[config.mk]
export PLATFORM = asap7
export DESIGN_NAME = slave_read
export DESIGN_NICKNAME = d
export VERILOG_FILES = /design/src/rtl/slave_read.sv
export SDC_FILE = /design/constraint.sdc
export NUM_CORES = 1
export LEC_CHECK = 0
export BUFFER_PORTS_ARGS = -buffer_cell BUFx2_ASAP7_75t_R
export CORE_MARGIN = 1
export CORE_UTILIZATION = 55
export CORNER = WC
export DETAILED_ROUTE_END_ITERATION = 10
export PLACE_DENSITY = 0.87
export SLEW_MARGIN = 10
export SYNTH_ARGS = -nofsm -noshare
export SYNTH_HDL_FRONTEND = slang
export SYNTH_SLANG_ARGS = --single-unit
[constraint.sdc]
# times in ps, capacitances in fF
create_clock -name clk -period 695 [get_ports clk]
set_clock_uncertainty 10 [all_clocks]
set_input_delay 34.75 -clock clk [delete_from_list [all_inputs] [get_ports clk]]
set_output_delay 34.75 -clock clk [all_outputs]
set_load 1 [all_outputs]
[src/rtl/slave_read.sv]
// ---------------------------------------------------------------------------
// slave_read -- AXI read-channel slave in front of a single-port word memory.
//
// Accepts one AR request at a time, then walks the burst one beat at a time:
// FETCH strobes the memory, LOAD captures the returned word one cycle later,
// RESP presents the beat until the master accepts it. Every beat is 4 bytes
// and the burst type is always INCR.
//
// Optional feature (macro SLAVE_READ_RANGE_CHECK_EN): a request whose start
// address lies outside [ADDR_BASE, ADDR_BASE+ADDR_SIZE) is answered with an
// error burst (RRESP=2'b11, RDATA=0, no memory access) of the requested length.
//
// Ports
//   clk, rst            : clock (rising edge), synchronous active-high reset
//   AR*_S               : read address channel (ARSIZE_S/ARBURST_S ignored)
//   R*_S                : read data channel; data/resp/id/last are 0 when
//                         RVALID_S is low
//   mem_en, mem_addr    : memory read strobe and word address
//   mem_rdata           : memory data, valid the cycle after mem_en
// ---------------------------------------------------------------------------
`ifndef AXI_ID_BITS
`define AXI_ID_BITS 4
`endif
`ifndef AXI_ADDR_BITS
`define AXI_ADDR_BITS 32
`endif
`ifndef AXI_LEN_BITS
`define AXI_LEN_BITS 4
`endif
`ifndef AXI_SIZE_BITS
`define AXI_SIZE_BITS 3
`endif
`ifndef AXI_DATA_BITS
`define AXI_DATA_BITS 32
`endif

module slave_read #(
    parameter logic [31:0] ADDR_BASE = 32'h0000_0000,
    parameter logic [31:0] ADDR_SIZE = 32'h0001_0000,
    parameter int unsigned MEM_AW    = 14
) (
    input  logic                        clk,
    input  logic                        rst,
    input  logic [`AXI_ID_BITS-1:0]     ARID_S,
    input  logic [`AXI_ADDR_BITS-1:0]   ARADDR_S,
    input  logic [`AXI_LEN_BITS-1:0]    ARLEN_S,
    input  logic [`AXI_SIZE_BITS-1:0]   ARSIZE_S,
    input  logic [1:0]                  ARBURST_S,
    input  logic                        ARVALID_S,
    output logic                        ARREADY_S,
    output logic [`AXI_ID_BITS-1:0]     RID_S,
    output logic [`AXI_DATA_BITS-1:0]   RDATA_S,
    output logic [1:0]                  RRESP_S,
    output logic                        RLAST_S,
    output logic                        RVALID_S,
    input  logic                        RREADY_S,
    output logic                        mem_en,
    output logic [MEM_AW-1:0]           mem_addr,
    input  logic [31:0]                 mem_rdata
);

    typedef enum logic [1:0] {
        IDLE  = 2'b00,
        FETCH = 2'b01,
        LOAD  = 2'b10,
        RESP  = 2'b11
    } state_t;

    state_t                      state_q, state_d;
    logic [`AXI_ID_BITS-1:0]     id_q, id_d;
    logic [`AXI_ADDR_BITS-1:0]   addr_q, addr_d;
    logic [`AXI_LEN_BITS-1:0]    len_q, len_d;
    logic [`AXI_LEN_BITS-1:0]    beat_q, beat_d;
    logic                        err_q, err_d;
    logic                        arready_q, arready_d;
    logic                        rvalid_q, rvalid_d;
    logic                        rlast_q, rlast_d;
    logic [`AXI_DATA_BITS-1:0]   rdata_q, rdata_d;
    logic [1:0]                  rresp_q, rresp_d;
    logic [`AXI_ID_BITS-1:0]     rid_q, rid_d;
    logic                        mem_en_q, mem_en_d;
    logic [MEM_AW-1:0]           mem_addr_q, mem_addr_d;

    logic                        range_err_s;
    logic [`AXI_ADDR_BITS-1:0]   addr_inc_s;
    logic [`AXI_LEN_BITS-1:0]    beat_inc_s;
    logic                        unused_s;

`ifdef SLAVE_READ_RANGE_CHECK_EN
    // Window end is computed one bit wider so a window touching 2^32 works.
    logic [32:0] win_end_s;
    assign win_end_s   = {1'b0, ADDR_BASE} + {1'b0, ADDR_SIZE};
    assign range_err_s = (ARADDR_S < ADDR_BASE) || ({1'b0, ARADDR_S} >= win_end_s);
    assign unused_s    = ^{ARSIZE_S, ARBURST_S};
`else
    assign range_err_s = 1'b0;
    assign unused_s    = ^{ARSIZE_S, ARBURST_S, ADDR_BASE, ADDR_SIZE};
`endif

    assign addr_inc_s = addr_q + 32'd4;
    assign beat_inc_s = beat_q + `AXI_LEN_BITS'(1);

    // Next-state and next-output logic for the burst sequencer.
    always_comb begin
        state_d    = state_q;
        id_d       = id_q;
        addr_d     = addr_q;
        len_d      = len_q;
        beat_d     = beat_q;
        err_d      = err_q;
        arready_d  = arready_q;
        rvalid_d   = rvalid_q;
        rlast_d    = rlast_q;
        rdata_d    = rdata_q;
        rresp_d    = rresp_q;
        rid_d      = rid_q;
        mem_en_d   = 1'b0;
        mem_addr_d = mem_addr_q;
        case (state_q)
            IDLE: begin
                arready_d = 1'b1;
                rvalid_d  = 1'b0;
                rlast_d   = 1'b0;
                rdata_d   = {`AXI_DATA_BITS{1'b0}};
                rresp_d   = 2'b00;
                rid_d     = {`AXI_ID_BITS{1'b0}};
                if (ARVALID_S && arready_q) begin
                    id_d      = ARID_S;
                    addr_d    = ARADDR_S;
                    len_d     = ARLEN_S;
                    beat_d    = {`AXI_LEN_BITS{1'b0}};
                    err_d     = range_err_s;
                    arready_d = 1'b0;
                    if (range_err_s) begin
                        // Error bursts skip the memory and answer immediately.
                        state_d  = RESP;
                        rvalid_d = 1'b1;
                        rresp_d  = 2'b11;
                        rid_d    = ARID_S;
                        rlast_d  = (ARLEN_S == {`AXI_LEN_BITS{1'b0}});
                    end else begin
                        state_d    = FETCH;
                        mem_en_d   = 1'b1;
                        mem_addr_d = ARADDR_S[MEM_AW+1:2];
                    end
                end else begin
                    state_d = IDLE;
                end
            end
            FETCH: begin
                state_d = LOAD;
            end
            LOAD: begin
                state_d  = RESP;
                rvalid_d = 1'b1;
                rdata_d  = mem_rdata;
                rresp_d  = 2'b00;
                rid_d    = id_q;
                rlast_d  = (beat_q == len_q);
            end
            RESP: begin
                if (RREADY_S) begin
                    if (rlast_q) begin
                        state_d   = IDLE;
                        arready_d = 1'b1;
                        rvalid_d  = 1'b0;
                        rlast_d   = 1'b0;
                        rdata_d   = {`AXI_DATA_BITS{1'b0}};
                        rresp_d   = 2'b00;
                        rid_d     = {`AXI_ID_BITS{1'b0}};
                    end else begin
                        addr_d = addr_inc_s;
                        beat_d = beat_inc_s;
                        if (err_q) begin
                            state_d = RESP;
                            rdata_d = {`AXI_DATA_BITS{1'b0}};
                            rresp_d = 2'b11;
                            rlast_d = (beat_inc_s == len_q);
                        end else begin
                            state_d    = FETCH;
                            mem_en_d   = 1'b1;
                            mem_addr_d = addr_inc_s[MEM_AW+1:2];
                            rvalid_d   = 1'b0;
                            rlast_d    = 1'b0;
                            rdata_d    = {`AXI_DATA_BITS{1'b0}};
                            rresp_d    = 2'b00;
                            rid_d      = {`AXI_ID_BITS{1'b0}};
                        end
                    end
                end else begin
                    state_d = RESP;
                end
            end
            default: begin
                state_d   = IDLE;
                arready_d = 1'b0;
                rvalid_d  = 1'b0;
                rlast_d   = 1'b0;
                rdata_d   = {`AXI_DATA_BITS{1'b0}};
                rresp_d   = 2'b00;
                rid_d     = {`AXI_ID_BITS{1'b0}};
            end
        endcase
    end

    // State and output registers with synchronous reset.
    always_ff @(posedge clk) begin
        if (rst) begin
            state_q    <= IDLE;
            id_q       <= {`AXI_ID_BITS{1'b0}};
            addr_q     <= {`AXI_ADDR_BITS{1'b0}};
            len_q      <= {`AXI_LEN_BITS{1'b0}};
            beat_q     <= {`AXI_LEN_BITS{1'b0}};
            err_q      <= 1'b0;
            arready_q  <= 1'b0;
            rvalid_q   <= 1'b0;
            rlast_q    <= 1'b0;
            rdata_q    <= {`AXI_DATA_BITS{1'b0}};
            rresp_q    <= 2'b00;
            rid_q      <= {`AXI_ID_BITS{1'b0}};
            mem_en_q   <= 1'b0;
            mem_addr_q <= {MEM_AW{1'b0}};
        end else begin
            state_q    <= state_d;
            id_q       <= id_d;
            addr_q     <= addr_d;
            len_q      <= len_d;
            beat_q     <= beat_d;
            err_q      <= err_d;
            arready_q  <= arready_d;
            rvalid_q   <= rvalid_d;
            rlast_q    <= rlast_d;
            rdata_q    <= rdata_d;
            rresp_q    <= rresp_d;
            rid_q      <= rid_d;
            mem_en_q   <= mem_en_d;
            mem_addr_q <= mem_addr_d;
        end
    end

    assign ARREADY_S = arready_q;
    assign RVALID_S  = rvalid_q;
    assign RLAST_S   = rlast_q;
    assign RDATA_S   = rdata_q;
    assign RRESP_S   = rresp_q;
    assign RID_S     = rid_q;
    assign mem_en    = mem_en_q;
    assign mem_addr  = mem_addr_q;

endmodule

[asap7_excerpts/config.mk]
# Excerpt of asap7/config.mk
# A value set with ?= is a default, which the design's own settings replace.
export DONT_USE_CELLS          = *x1p*_ASAP7* *xp*_ASAP7*
export DONT_USE_CELLS          += SDF* ICG*
export PLACE_DENSITY ?= 0.60
export MIN_ROUTING_LAYER       ?= M2
export MIN_CLK_ROUTING_LAYER   ?= M4
export MAX_ROUTING_LAYER       ?= M7
[asap7_excerpts/tech.lef]
# Excerpt of asap7/lef/asap7_tech_1x_201209.lef
LAYER M2
  TYPE ROUTING ;
  DIRECTION HORIZONTAL ;
  WIDTH 0.018 ;
  PITCH 0.045 0.036 ;
END M2
LAYER M3
  TYPE ROUTING ;
  DIRECTION VERTICAL ;
  PITCH 0.036 ;
  WIDTH 0.018 ;
END M3
LAYER M4
  TYPE ROUTING ;
  DIRECTION HORIZONTAL ;
  PITCH 0.048 ;
  WIDTH 0.024 ;
END M4
LAYER M5
  TYPE ROUTING ;
  DIRECTION VERTICAL ;
  PITCH 0.048 ;
  WIDTH 0.024 ;
END M5
LAYER M6
  TYPE ROUTING ;
  DIRECTION HORIZONTAL ;
  PITCH 0.064 ;
  WIDTH 0.032 ;
END M6
LAYER M7
  TYPE ROUTING ;
  DIRECTION VERTICAL ;
  PITCH 0.064 ;
  WIDTH 0.032 ;
  TYPE ROUTING ;
  DIRECTION VERTICAL ;
END M7
# Excerpt of asap7/lef/asap7sc7p5t_28_R_1x_220121a.lef
SITE asap7sc7p5t
  CLASS CORE ;
  SIZE 0.054 BY 0.270 ;
END asap7sc7p5t
[asap7_excerpts/setRC.tcl]
# Excerpt of asap7/setRC.tcl
# kohm/um and fF/um, for estimates until the routed wires are extracted.
set_layer_rc -layer M2 -resistance 4.62311E-02 -capacitance 1.84542E-01
set_layer_rc -layer M3 -resistance 3.63251E-02 -capacitance 1.53955E-01
set_layer_rc -layer M4 -resistance 2.03083E-02 -capacitance 1.89434E-01
set_layer_rc -layer M5 -resistance 1.93005E-02 -capacitance 1.71593E-01
set_layer_rc -layer M6 -resistance 1.18619E-02 -capacitance 1.76146E-01
set_layer_rc -layer M7 -resistance 1.25311E-02 -capacitance 1.47030E-01
set_wire_rc -signal -resistance 3.23151E-02 -capacitance 1.73323E-01
set_wire_rc -clock -resistance 5.13971E-02 -capacitance 1.44549E-01
[asap7_excerpts/cells.lib]
/* Parts of the Liberty data used for synthesis and timing (excerpt, values as in the source).
   Cells: for some kinds of gate, the type with the most instances after synthesis (run 1). Some
   cells of the worst setup path after synthesis (run 1) are included. Some of that path's arcs have
   their delay table, with only the index points near the path's slews and loads. Further tables are
   examples, with their first few index points only. Units and nominal conditions, the same in each
   file, are given once. Other cells, attributes and tables are omitted. */
/* asap7/lib/NLDM/asap7sc7p5t_INVBUF_RVT_SS_nldm_220122.lib.gz */
library (asap7sc7p5t_INVBUF_RVT_SS_nldm_211120) {
  delay_model : table_lookup;
  capacitive_load_unit (1,ff);
  leakage_power_unit : "1pW";
  time_unit : "1ps";
  voltage_unit : "1V";
  nom_temperature : 100;
  nom_voltage : 0.63;
  operating_conditions (PVT_0P63V_100C) {
    process : 1;
    temperature : 100;
    voltage : 0.63;
  }
  cell (BUFx2_ASAP7_75t_R) {
    area : 0.0729;
    leakage_power () {
      value : 1885.9;
    }
    pin (Y) {
      direction : output;
      function : "A";
    }
    pin (A) {
      direction : input;
      capacitance : 0.5065;
    }
  }
  cell (INVx1_ASAP7_75t_R) {
    area : 0.04374;
    leakage_power () {
      value : 707.158;
    }
    pin (Y) {
      direction : output;
      function : "!A";
    }
    pin (A) {
      direction : input;
      capacitance : 0.578766;
    }
  }
}
/* asap7/lib/NLDM/asap7sc7p5t_OA_RVT_SS_nldm_211120.lib.gz */
library (asap7sc7p5t_OA_RVT_SS_nldm_211120) {
  lu_table_template (delay_template_7x7_x1) {
    variable_1 : input_net_transition;
    variable_2 : total_output_net_capacitance;
  }
  power_lut_template (power_template_7x7_x1) {
    variable_1 : input_transition_time;
    variable_2 : total_output_net_capacitance;
  }
  cell (OA21x2_ASAP7_75t_R) {
    area : 0.10206;
    pin (Y) {
      direction : output;
      function : "(A1 * B) + (A2 * B)";
      timing () {
        related_pin : "A1";
        timing_sense : positive_unate;
        timing_type : combinational;
        cell_fall (delay_template_7x7_x1) {
          index_1 ("10, 20");
          index_2 ("1.44, 2.88, 5.76");
          values ( \
            "37.5927, 42.8843, 51.5694", \
            "39.8877, 45.1951, 53.8744" \
          );
        }
      }
      timing () {
        related_pin : "A2";
        timing_sense : positive_unate;
        timing_type : combinational;
        cell_fall (delay_template_7x7_x1) {
          index_1 ("5, 10, 20, 40, 80, 160");
          index_2 ("1.44, 2.88, 5.76");
          values ( \
            "36.3542, 41.6425, 50.3107", \
            "37.5115, 42.8057, 51.4947", \
            "40.2472, 45.5464, 54.2292", \
            "46.4492, 51.7218, 60.1648", \
            "56.8295, 62.3002, 71.2346", \
            "70.5312, 76.339, 85.5369" \
          );
        }
      }
    }
    pin (A1) {
      direction : input;
      capacitance : 0.513005;
    }
    pin (A2) {
      direction : input;
      capacitance : 0.542924;
    }
    pin (B) {
      direction : input;
      capacitance : 0.531608;
    }
  }
  cell (OA22x2_ASAP7_75t_R) {
    area : 0.1458;
    leakage_power () {
      value : 2555.86;
    }
    pin (Y) {
      direction : output;
      function : "(A1 * B1) + (A1 * B2) + (A2 * B1) + (A2 * B2)";
      internal_power () {
        related_pin : "B2";
        when : "(!A1 * A2 * !B1)";
        rise_power (power_template_7x7_x1) {
          index_1 ("5, 10, 20");
          index_2 ("1.44, 2.88");
          values ( \
            "0.133313, 0.139069", \
            "0.131604, 0.137127", \
            "0.128813, 0.134113" \
          );
        }
      }
    }
    pin (A1) {
      direction : input;
      capacitance : 0.505509;
    }
    pin (A2) {
      direction : input;
      capacitance : 0.543659;
    }
    pin (B1) {
      direction : input;
      capacitance : 0.46075;
    }
    pin (B2) {
      direction : input;
      capacitance : 0.51334;
    }
  }
}
/* asap7/lib/NLDM/asap7sc7p5t_SEQ_RVT_SS_nldm_220123.lib */
library (asap7sc7p5t_SEQ_RVT_SS_nldm_220123) {
  lu_table_template (delay_template_7x7) {
    variable_1 : input_net_transition;
    variable_2 : total_output_net_capacitance;
  }
  power_lut_template (passive_power_template_7x1) {
    variable_1 : input_transition_time;
  }
  cell (DFFHQNx1_ASAP7_75t_R) {
    area : 0.2916;
    leakage_power () {
      value : 3148.24;
    }
    pin (QN) {
      direction : output;
      function : "IQN";
      timing () {
        related_pin : "CLK";
        timing_sense : non_unate;
        timing_type : rising_edge;
        cell_fall (delay_template_7x7) {
          index_1 ("5, 10");
          index_2 ("1.44, 2.88, 5.76, 11.52");
          values ( \
            "77.2515, 90.3294, 109.369, 140.568", \
            "79.0601, 92.1511, 111.196, 142.39" \
          );
        }
      }
    }
    pin (CLK) {
      direction : input;
      capacitance : 0.446638;
      internal_power () {
        when : "(!D * !QN)";
        fall_power (passive_power_template_7x1) {
          index_1 ("5, 10, 20");
          values ( \
            "0.451302, 0.449199, 0.445102" \
          );
        }
      }
    }
    pin (D) {
      direction : input;
      capacitance : 0.524726;
    }
    ff (IQN,IQNN) {
      clocked_on : "CLK";
      next_state : "!D";
    }
  }
}
/* asap7/lib/NLDM/asap7sc7p5t_SIMPLE_RVT_SS_nldm_211120.lib.gz */
library (asap7sc7p5t_SIMPLE_RVT_SS_nldm_211120) {
  lu_table_template (delay_template_7x7_x1) {
    variable_1 : input_net_transition;
    variable_2 : total_output_net_capacitance;
  }
  cell (NOR2x1_ASAP7_75t_R) {
    area : 0.08748;
    leakage_power () {
      value : 1352.53;
    }
    pin (Y) {
      direction : output;
      function : "(!A * !B)";
    }
    pin (A) {
      direction : input;
      capacitance : 0.940205;
    }
    pin (B) {
      direction : input;
      capacitance : 0.955654;
    }
  }
  cell (OR4x1_ASAP7_75t_R) {
    area : 0.10206;
    pin (Y) {
      direction : output;
      function : "(A) + (B) + (C) + (D)";
      timing () {
        related_pin : "C";
        timing_sense : positive_unate;
        timing_type : combinational;
        cell_fall (delay_template_7x7_x1) {
          index_1 ("40, 80, 160");
          index_2 ("2.88, 5.76");
          values ( \
            "78.5703, 95.2756", \
            "85.1382, 101.969", \
            "94.863, 112.248" \
          );
        }
      }
    }
    pin (A) {
      direction : input;
      capacitance : 0.553988;
    }
    pin (B) {
      direction : input;
      capacitance : 0.50988;
    }
    pin (C) {
      direction : input;
      capacitance : 0.505853;
    }
    pin (D) {
      direction : input;
      capacitance : 0.524946;
    }
  }
  cell (OR5x1_ASAP7_75t_R) {
    area : 0.11664;
    pin (Y) {
      direction : output;
      function : "(A) + (B) + (C) + (D) + (E)";
      timing () {
        related_pin : "B";
        timing_sense : positive_unate;
        timing_type : combinational;
        cell_fall (delay_template_7x7_x1) {
          index_1 ("20, 40, 80");
          index_2 ("1.44, 2.88, 5.76");
          values ( \
            "73.1558, 84.3325, 102.435", \
            "76.8357, 87.997, 106.074", \
            "84.7961, 96.0187, 114.054" \
          );
        }
      }
    }
    pin (A) {
      direction : input;
      capacitance : 0.483058;
    }
    pin (B) {
      direction : input;
      capacitance : 0.434739;
    }
    pin (C) {
      direction : input;
      capacitance : 0.433194;
    }
    pin (D) {
      direction : input;
      capacitance : 0.434474;
    }
    pin (E) {
      direction : input;
      capacitance : 0.47167;
    }
  }
}
* The excerpt's cells in the synthesized netlist (run 1)
** Instances and area
- INVx1 :: number 98, area 4.287 µm²
- DFFHQNx1 :: number 68, area 19.829 µm²
- NOR2x1 :: number 42, area 3.674 µm²
- BUFx2 :: number 32, area 2.333 µm²
- OA22x2 :: number 31, area 4.520 µm²
- OA21x2 :: number 20, area 2.041 µm²
- OR4x1 :: number 5, area 0.510 µm²
- OR5x1 :: number 1, area 0.117 µm²
- other types (21) :: number 103, area 11.037 µm²
- all cells :: number 400, area 48.347 µm²

* Worst setup path after synthesis (run 1), arc by arc
Ideal clock, no wire load.
** Launch
- Kind :: register -> register
- Clock arrival at the launching flip-flop :: 0.0 ps
** Arc by arc
- DFFHQNx1 :: pins CLK->QN, transitions rise->fall, slew at the input 0.0 ps, fanout 6, load 4.01 fF, cell delay 96.0 ps
- OR5x1 :: pins B->Y, transitions fall->fall, slew at the input 65.5 ps, fanout 6, load 3.57 fF, cell delay 97.5 ps
- OR4x1 :: pins C->Y, transitions fall->fall, slew at the input 55.8 ps, fanout 5, load 3.68 fF, cell delay 85.8 ps
- OA21x2 :: pins A2->Y, transitions fall->fall, slew at the input 52.1 ps, fanout 1, load 0.54 fF, cell delay 46.3 ps
- OA21x2 :: pins A2->Y, transitions fall->fall, slew at the input 14.8 ps, fanout 1, load 0.51 fF, cell delay 35.4 ps
- OA21x2 :: pins A1->Y, transitions fall->fall, slew at the input 13.4 ps, fanout 1, load 0.52 fF, cell delay 35.0 ps
** At the end point
- Data arrival time :: 396.0 ps
- Data required time :: 675.8 ps
- Path slack :: 279.9 ps

==> results of run 1 <==
==> registers in the layout (all words and copies together), names as in the netlist <==
register and flops:
RDATA_S 32, mem_addr 13, RID_S 4, beat_q 4
id_q 4, len_q 4, state_q 2, ARREADY_S 1
RLAST_S 1, RVALID_S 1, addr_q 1, mem_en 1
==> metal layers <==
metal / share of wire, % / vias to the layer above
M5: 4.0 / 0
M7: 0 / -
M2: 34 / 2078
M3: 49 / 269
M6: 0 / 0
M4: 12 / 50
M1: - / 1658
==> final cells by class <==
cell class | count | area (sq um)
timing repair buffer | 215 | 15.7
multi-input combinational | 200 | 21.8
tie | 2 | 0.0875
fill | 401 | 19.9
clock buffer | 16 | 2.20
sequential | 68 | 19.8
tap | 68 | 1.98
inverter | 98 | 4.29
==> power by group through the flow <==
| stage | registers [mW] | logic (mW) | clock network, mW |
|---|---|---|---|
| global route | 0.104 | 0.0462 | 0.0818 |
| finish | 0.104 | 0.0441 | 0.0786 |
| floorplan | 0.106 | 0.0286 | 0 |
| detailed placement | 0.107 | 0.0361 | 0 |
| CTS | 0.103 | 0.0433 | 0.0786 |
| global placement | 0.107 | 0.0357 | 0 |
==> placed cells by master (no fill, tap or decap), types with 5 or more instances in the layout <==
| master | synthesis | final |
|---|---|---|
| AND2x2 | 15 | 15 |
| AND3x1 | 6 | 6 |
| AO32x1 | 8 | 8 |
| BUFx2 | 32 | 225 |
| DFFHQNx1 | 68 | 68 |
| INVx1 | 98 | 98 |
| NAND2x1 | 13 | 13 |
| NOR2x1 | 42 | 42 |
| OA211x2 | 11 | 11 |
| OA21x2 | 20 | 20 |
| OA22x2 | 31 | 31 |
| OR3x1 | 12 | 12 |
| OR4x1 | 5 | 5 |
| XOR2x2 | 5 | 5 |
==> worst min-delay path, cell delays in order <==
cell and delay (ps):
BUFx2 19, BUFx2 54, NOR2x1 31
==> worst paths after layout <==
path | from | endpoint | slack [ps] | cells past startpoint
max | state_q[0] | mem_addr[7] | 219 | 6
min | rst | beat_q[0] | 7 | 3
max reg2reg | state_q[0] | mem_addr[7] | 219 | 6
min reg2reg | RDATA_S[17] | RDATA_S[17] | 86 | 2
==> through the flow <==
stage	total power [mW]	setup WS, ps	utilization (%)	area [sq um]
6_report	0.226	219	76.8	65.9
5_1_grt	0.232	202	76.8	65.9
4_1_cts	0.225	222	76.5	65.6
3_3_place_gp	0.143	243	65.7	56.4
3_5_place_dp	0.144	241	65.7	56.4
2_1_floorplan	0.135	280	-	48.4
==> cells by family after synthesis <==
logic type,Yosys count,share of synthesized area (%)
xor gates and xnor gates,7,2.32
other,1,0.0905
and+or+nand+nor,103,19.3
DFF,68,41.0
AOI/OAI and AO/OA,90,23.4
buffers and inverters,131,13.9
==> flow_metrics.env, run 1 <==
export IMPL_fin_cells=667
export IMPL_synth_top_cells_by_area="DFFHQNx1 41%, OA22x2 9.3%, INVx1 8.9%, NOR2x1 7.6%, BUFx2 4.8%"
export IMPL_synth_most_common_cell="INVx1"
export IMPL_area_delta_synth_final_pct=36.2
export IMPL_cp_max_fo=21
export IMPL_ioPinCount=137
export IMPL_ir_drop_mv=1.51
export IMPL_ys_warn_count=1
export IMPL_hold_buffers=97
export IMPL_routabilityCongestion=0.522
export IMPL_pwr_share_seq_pct=45.8
export IMPL_drtAntennaViolNets=0
export IMPL_cpMaxStageDelayCell="DFFHQNx1"
export IMPL_holdWs_ps=6.81
export IMPL_clkTransAtPathRegs_ps=56
export IMPL_final_layout_size_suffix_gt1_share_pct=53.9
export IMPL_crit_path_end_kind="flop"
export IMPL_fin_crit_ps=476
export IMPL_dr_pass1_iters=3
export IMPL_route_detailed_drc=0
export IMPL_grt_ovfl_total=0
export IMPL_place_hpwl_um=696
export IMPL_cp_required_ps=781
export IMPL_io_buffers=111
export IMPL_cts_buffers=9
export IMPL_grt_pass1_vias=4065
export IMPL_m2_usage_pct=21.5
export IMPL_critPathArrivalTime_ps=562
export IMPL_syn_area_per_cell_sq_um=0.121
export IMPL_grtUsagem4_pct=4.09
export IMPL_worst_slew_pin_transition_ps=235
export IMPL_drt_wl_total_um=1110
export IMPL_grt_first_pass_wirelength_um=1780
export IMPL_via_per_inst=6.08
export IMPL_crit_chain="NAND2x1 -> OR3x1 -> BUFx2 -> OA222x2 -> NOR2x1 -> BUFx2"
export IMPL_cts_setup_buffers=0
export IMPL_synth_main_ff_cell="DFFHQNx1"
export IMPL_hold_viol_final=0
export IMPL_path_buf_inv=2
export IMPL_netlist_area_sq_um=48.3
export IMPL_p_clk_share_pct=34.7
export IMPL_clock_sinks=68
export IMPL_syn_inst=400
export IMPL_diodes=0
export IMPL_dr_total_vias=4055
export IMPL_p_per_area_nw_per_um2=3430
export IMPL_ys_top_cells_by_count="98 x INVx1, 68 x DFFHQNx1, 42 x NOR2x1, 32 x BUFx2, 31 x OA22x2"
export IMPL_slew_headroom_pct=26.6
export IMPL_critPathLaunchType="flop"
export IMPL_start_util_pct=56.4
export IMPL_die_w_um=11.4
export IMPL_clock_latency_ps=97
export IMPL_sw_frac_of_total_pct=25.2
export IMPL_grtUsagem3_pct=22.9
export IMPL_slew_viol_final=0
export IMPL_rsz0062_at_grt="no"
export IMPL_die_area_sq_um=129
export IMPL_crit_type="flop to flop"
export IMPL_ys_types=29
export IMPL_core_sq_um=85.8
export IMPL_status="finished clean"
export IMPL_avgRoutedWirePerCell_um=1.66
export IMPL_cts_tree="built"
export IMPL_routedLengthm2_um=381
export IMPL_setup_viol=0
export IMPL_critical_path_top_delay_family="flip-flops"
export IMPL_drv_cap=0
export IMPL_synthArstFlopShare_pct=0
export IMPL_post_cts_resized=0
export IMPL_seq_area_frac_synth_pct=41.0
export IMPL_finalSetupTns_ps=0
export IMPL_drt_initial_drc_count=77
export IMPL_p_switching_mw=0.0569
export IMPL_slowest_delay_ps=134
export IMPL_clockBufferDepth=2
export IMPL_nets=675
export IMPL_grt_max_degree=39
export IMPL_rows=34
export IMPL_fp_dieH_um=11.4
export IMPL_max_freq_ghz=2.10
export IMPL_grt_use_total_pct=10.8
export IMPL_cts_max_level=3
export IMPL_yosysTopAreaCell="DFFHQNx1"
export IMPL_m4_length_um=133
export IMPL_synth_top_area_share_pct=41.0
export IMPL_route_m3_wl_um=546
export IMPL_dp_cells=551
export IMPL_post_route_period_util_pct=68.5
export IMPL_internal_power_mw=0.168
export IMPL_cpMostUsedCell="BUFx2"
export IMPL_p_comb_share_pct=19.5
export IMPL_hp_class="primary input to flop"
export IMPL_grt_busiest_layer="M3"
export IMPL_root_buffer="BUFx2"
export IMPL_ys_ff_latch=68
export IMPL_p_leak_nw=864
No activity file was read; power rests on OpenSTA's default activity.
==> run 2, diff against run 1 <==
--- a/config.mk
+++ b/config.mk
@@ -7,10 +7,10 @@
 export LEC_CHECK = 0
 export BUFFER_PORTS_ARGS = -buffer_cell BUFx2_ASAP7_75t_R
 export CORE_MARGIN = 1
-export CORE_UTILIZATION = 55
+export CORE_UTILIZATION = 46
 export CORNER = WC
 export DETAILED_ROUTE_END_ITERATION = 10
-export PLACE_DENSITY = 0.87
+export PLACE_DENSITY = 0.78
 export SLEW_MARGIN = 10
 export SYNTH_ARGS = -nofsm -noshare
 export SYNTH_HDL_FRONTEND = slang
==> constraint.sdc (replaced) <==
# times in ps, capacitances in fF
create_clock -name clk -period 430 [get_ports clk]
set_clock_uncertainty 10 [all_clocks]
set_input_delay 21.5 -clock clk [delete_from_list [all_inputs] [get_ports clk]]
set_output_delay 21.5 -clock clk [all_outputs]
set_load 1 [all_outputs]
==> run 2 against run 1 <==
Maximum frequency increased by 14%. Via count increased by 3.0%. Core utilization decreased by 10 points. Highest routed layer unchanged. Non-clock buffer count increased by 30. Largest cell class unchanged.
==> flow_metrics.env, run 2 (same netlist as run 1, synthesis figures left out) <==
export IMPL_cts_tree="built"
export IMPL_largest_reg_flops=32
export IMPL_grt_pass1_vias=3960
export IMPL_crit_type="flop to flop"
export IMPL_critPathArrivalTime_ps=500
export IMPL_critical_path_top_delay_family="simple AND/OR/NAND/NOR gates"
export IMPL_fin_crit_ps=419
export IMPL_max_freq_ghz=2.39
export IMPL_cts_max_level=3
export IMPL_path_buf_inv=2
export IMPL_cts_buffers=9
export IMPL_place_hpwl_um=709
export IMPL_rows=37
export IMPL_final_layout_size_suffix_gt1_share_pct=56.3
export IMPL_finalSetupTns_ps=0
export IMPL_ioPinCount=137
export IMPL_hp_class="primary input to flop"
export IMPL_slew_viol_final=0
export IMPL_cpMostUsedCell="BUFx2"
export IMPL_cp_required_ps=512
export IMPL_p_per_area_nw_per_um2=4970
export IMPL_fp_dieH_um=12.3
export IMPL_cp_max_fo=9
export IMPL_final_cell_mix="250 x BUFx2, 98 x INVx1, 68 x DFFHQNx1"
export IMPL_drv_cap=0
export IMPL_dr_total_vias=4175
export IMPL_diodes=0
export IMPL_p_leak_nw=895
export IMPL_die_w_um=12.3
export IMPL_fillers=493
export IMPL_nets=706
export IMPL_routabilityCongestion=0.533
export IMPL_p_total_mw=0.337
export IMPL_status="finished clean"
export IMPL_die_area_sq_um=150
export IMPL_crit_chain="BUFx2 -> OR3x1 -> AND2x2 -> AO22x1 -> AO32x1 -> BUFx2"
export IMPL_core_sq_um=102
export IMPL_final_common_cell="BUFx2"
export IMPL_dr_pass1_iters=4
export IMPL_post_route_period_util_pct=97.4
export IMPL_clkTransAtPathRegs_ps=55
export IMPL_fin_cells=703
export IMPL_cpMaxStageDelayCell="DFFHQNx1"
export IMPL_slew_headroom_pct=54.2
export IMPL_rsz0062_at_grt="no"
export IMPL_slowest_delay_ps=100
export IMPL_clock_sinks=68
export IMPL_dp_cells=570
export IMPL_start_util_pct=47.4
export IMPL_grt_ovfl_total=0
export IMPL_via_per_inst=5.94
export IMPL_critPathLaunchType="flop"
export IMPL_worst_slew_pin_transition_ps=147
export IMPL_route_detailed_drc=0
export IMPL_clock_latency_ps=96
export IMPL_multi_input_area_sq_um=21.9
export IMPL_drt_wl_total_um=1140
export IMPL_grt_max_degree=42
export IMPL_drt_initial_drc_count=85
export IMPL_area_delta_synth_final_pct=40.3
export IMPL_clockBufferDepth=2
export IMPL_cts_setup_buffers=0
export IMPL_crit_path_end_kind="flop"
export IMPL_grt_first_pass_wirelength_um=1810
export IMPL_root_buffer="BUFx2"
export IMPL_drtAntennaViolNets=0
export IMPL_setup_viol=0
export IMPL_grt_use_total_pct=9.20
export IMPL_ir_drop_mv=2.13
export IMPL_hold_viol_final=0
export IMPL_avgRoutedWirePerCell_um=1.62
export IMPL_io_buffers=111
export IMPL_seqCellArea_sq_um=19.8
==> run 2: worst paths after layout <==
path	from	to	slack, ps	depth (start not counted)
max	state_q[0]	mem_addr[6]	11	6
min	mem_rdata[8]	RDATA_S[8]	7	6
max reg2reg	state_q[0]	mem_addr[6]	11	6
min reg2reg	RDATA_S[6]	RDATA_S[6]	86	2
==> run 2: what timing repair did <==
| item | CTS | global route |
|---|---|---|
| setup endpoints to repair | 0 | 8 |
| hold endpoints to repair | 57 | 2 |
| hold buffers | 115 | 2 |
| gates resized for setup | 0 | 3 |
==> run 2: stage by stage <==
step	util, %	cell area, sq um	setup slack [ps]	hold slack (ps)
floorplan	-	48.4	14.9	29.8
global placement	56.5	57.6	32.5	64.9
detailed placement	56.5	57.6	23.7	65.3
CTS	66.2	67.5	7.08	2.77
global route	66.5	67.8	0.239	1.42
finish	66.5	67.8	11.3	6.71
==> run 2: where the power goes <==
part | total [mW] | internal, mW | switching [mW]
logic | 0.0786 | 0.0420 | 0.0358
registers | 0.165 | 0.159 | 0.00538
clock network | 0.0937 | 0.0420 | 0.0517
==> run 2: tightest hold or removal path, delay by kind of cell <==
family | cells | cell delay [ps]
compound gates | 1 | 24
buf+inv | 4 | 85
simple gates | 1 | 11
==> run 2: cell type report <==
cell class              instances  share of cell area [%]
clock buffers                  12                    1.89
clock inverters                 3                   0.323
inverters                      98                    6.32
multi-input cells             201                    32.3
flip-flops and latches         68                    29.2
well taps                      74                    3.18
tie cells                       2                   0.129
repair buffers                245                    26.6
==> run 2: per-layer routing <==
metal  vias up  GRT usage, %  wire length [um]
M1        1721             -                 -
M2        2135          19.9               430
M3         271          18.6               549
M4          48          3.26               125
M5           0          3.04                37
M6           0             0                 0
M7           -             0                 0
==> run 3, diff against run 2 <==
--- a/config.mk
+++ b/config.mk
@@ -5,10 +5,12 @@
 export SDC_FILE = /design/constraint.sdc
 export NUM_CORES = 1
 export LEC_CHECK = 0
+export ABC_AREA = 1
 export BUFFER_PORTS_ARGS = -buffer_cell BUFx2_ASAP7_75t_R
 export CORE_MARGIN = 1
 export CORE_UTILIZATION = 46
 export CORNER = WC
+export CTS_CLUSTER_DIAMETER = 30
 export DETAILED_ROUTE_END_ITERATION = 10
 export PLACE_DENSITY = 0.78
 export SLEW_MARGIN = 10
==> run 3 against run 2 <==
Worst hold slack better by 0.66 ps. Largest cell class unchanged. Wire length is 2.2% higher. Largest power group unchanged. Clock power is 47% higher.
==> flow_metrics.env, run 3 <==
export IMPL_status="finished clean"
export IMPL_grt_ovfl_total=0
export IMPL_fp_dieH_um=12.3
export IMPL_stdcell_area_sq_um=69.2
export IMPL_grt_pass1_vias=4134
export IMPL_seq_area_frac_synth_pct=40.7
export IMPL_p_leak_nw=928
export IMPL_grt_use_total_pct=9.31
export IMPL_final_common_cell="BUFx2"
export IMPL_nets=701
export IMPL_die_area_sq_um=151
export IMPL_rsz0062_at_grt="no"
export IMPL_max_freq_ghz=2.44
export IMPL_critPathLaunchType="flop"
export IMPL_start_util_pct=47.6
export IMPL_crit_type="flop to flop"
export IMPL_dr_pass1_iters=4
export IMPL_via_per_inst=6.20
export IMPL_cts_max_level=3
export IMPL_crit_path_end_kind="flop"
export IMPL_io_buffers=111
export IMPL_reg2regPathDepth=6
export IMPL_worst_slew_pin_transition_ps=191
export IMPL_clock_latency_ps=96
export IMPL_hp_class="primary input to flop"
export IMPL_yosysTopAreaCell="DFFHQNx1"
export IMPL_cts_tree="built"
export IMPL_synth_top_area_share_pct=40.7
export IMPL_cp_required_ps=494
export IMPL_fillers=517
export IMPL_syn_inst=391
export IMPL_grt_first_pass_wirelength_um=1860
export IMPL_route_detailed_drc=0
export IMPL_ioPinCount=137
export IMPL_final_layout_size_suffix_gt1_share_pct=54.6
export IMPL_cp_max_fo=13
export IMPL_avgRoutedWirePerCell_um=1.67
export IMPL_place_area_sq_um=57.5
export IMPL_ys_top_cells_by_count="68 x DFFHQNx1, 62 x INVx1, 41 x AND2x2, 37 x NAND2x1, 36 x AO32x1"
export IMPL_routabilityCongestion=0.528
export IMPL_rows=37
export IMPL_ir_drop_mv=2.68
export IMPL_slew_viol_final=0
export IMPL_clock_sinks=68
export IMPL_synth_most_common_cell="DFFHQNx1"
export IMPL_synth_main_ff_cell="DFFHQNx1"
export IMPL_area_delta_synth_final_pct=42.0
export IMPL_core_sq_um=102
export IMPL_min_path_cells=3
export IMPL_slowest_delay_ps=123
export IMPL_drtAntennaViolNets=0
export IMPL_root_buffer="BUFx2"
export IMPL_p_per_area_nw_per_um2=5670
export IMPL_final_cell_mix="253 x BUFx2, 67 x DFFHQNx1, 61 x INVx1"
export IMPL_finalSetupTns_ps=0
export IMPL_critPathArrivalTime_ps=474
export IMPL_setup_viol=0
export IMPL_syn_area_per_cell_sq_um=0.125
export IMPL_crit_chain="NAND2x1 -> INVx1 -> NAND2x1 -> BUFx2 -> OA21x2 -> BUFx2"
export IMPL_clockBufferDepth=2
export IMPL_ys_warn_count=1
export IMPL_synthArstFlopShare_pct=0
export IMPL_slew_headroom_pct=40.5
export IMPL_grt_max_degree=38
export IMPL_hold_viol_final=0
export IMPL_cpMaxStageDelayCell="DFFHQNx2"
export IMPL_largest_reg_flops=32
export IMPL_ys_types=27
export IMPL_diodes=0
export IMPL_clkTransAtPathRegs_ps=56
export IMPL_synth_top_cells_by_area="DFFHQNx1 41%, AO32x1 8.6%, AND2x2 7.4%, NAND2x1 6.6%, INVx1 5.6%"
export IMPL_fin_crit_ps=409
export IMPL_cts_buffers=9
export IMPL_dr_total_vias=4334
export IMPL_drt_initial_drc_count=98
export IMPL_place_hpwl_um=720
export IMPL_drt_wl_total_um=1170
export IMPL_netlist_area_sq_um=48.8
export IMPL_die_w_um=12.3
export IMPL_ys_ff_latch=68
export IMPL_post_route_period_util_pct=95.2
export IMPL_drv_cap=0
export IMPL_post_cts_resized=0
==> run 3: power breakdown <==
part	internal, mW	switching (mW)
clock	0.0836	0.0547
combinational	0.0446	0.0420
sequential	0.161	0.00600
==> run 3: area by class of cell <==
| class | instances | area [sq um] | area share (%) |
|---|---|---|---|
| Inverter | 69 | 3.13 | 4.53 |
| Tie cell | 2 | 0.0875 | 0.126 |
| Timing Repair Buffer | 248 | 18.2 | 26.3 |
| Sequential cell | 68 | 19.8 | 28.7 |
| Multi-Input combinational cell | 222 | 23.4 | 33.8 |
| Clock buffer | 14 | 2.29 | 3.31 |
| Tap cell | 74 | 2.16 | 3.12 |
| Clock inverter | 2 | 0.146 | 0.211 |
==> run 3: critical path, delay by kind of cell, from the launching register on <==
kind / cells / cell delay [ps]
compound gates: 1 / 48
simple gates: 2 / 82
flops: 1 / 123
buf+inv: 3 / 123
==> run 3: metrics by stage <==
stage / setup WS (ps) / power [mW] / hold slack, ps / util, % / instances
detailed placement: 37.0 / 0.243 / 51.1 / 56.1 / 556
finish: 20.5 / 0.393 / 7.37 / 67.6 / 699
global route: 9.56 / 0.404 / 0.0788 / 67.6 / 699
global placement: 41.5 / 0.242 / 50.5 / 56.1 / 556
floorplan: 33.5 / 0.226 / 21.8 / - / 392
CTS: 21.4 / 0.391 / -28.4 / 66.8 / 688
==> run 3: layer usage <==
| layer | up-vias | wire length, um | global-route usage (%) |
|---|---|---|---|
| M6 | 0 | 0 | 0 |
| M5 | 0 | 54 | 3.24 |
| M1 | 1733 | - | - |
| M3 | 326 | 573 | 19.6 |
| M2 | 2205 | 410 | 19.2 |
| M4 | 70 | 129 | 3.27 |
| M7 | - | 0 | 0 |
==> run 3: cell families after synthesis <==
family                    after synthesis  synth area share [%]
other                                   1                0.0897
AOI/OAI and AO/OA                      98                  23.5
xor gates and xnor gates                8                  2.63
DFF                                    68                  40.7
and+or+nand+nor                       116                  21.8
buffers and inverters                 100                  11.3
==> run 3: final timing paths <==
| path | from | end | slack (ps) |
|---|---|---|---|
| min | rst | state_q[1] | 7 |
| max reg2reg | state_q[0] | id_q[1] | 21 |
| min reg2reg | ARREADY_S | ARREADY_S | 91 |
| max | state_q[0] | id_q[1] | 21 |
==> run 3: timing repair <==
item / in CTS / in global routing
endpoints found under the setup margin: 0 / 1
endpoints found under the hold margin: 57 / 5
hold buffers: 116 / 10
setup buffers: 0 / 1
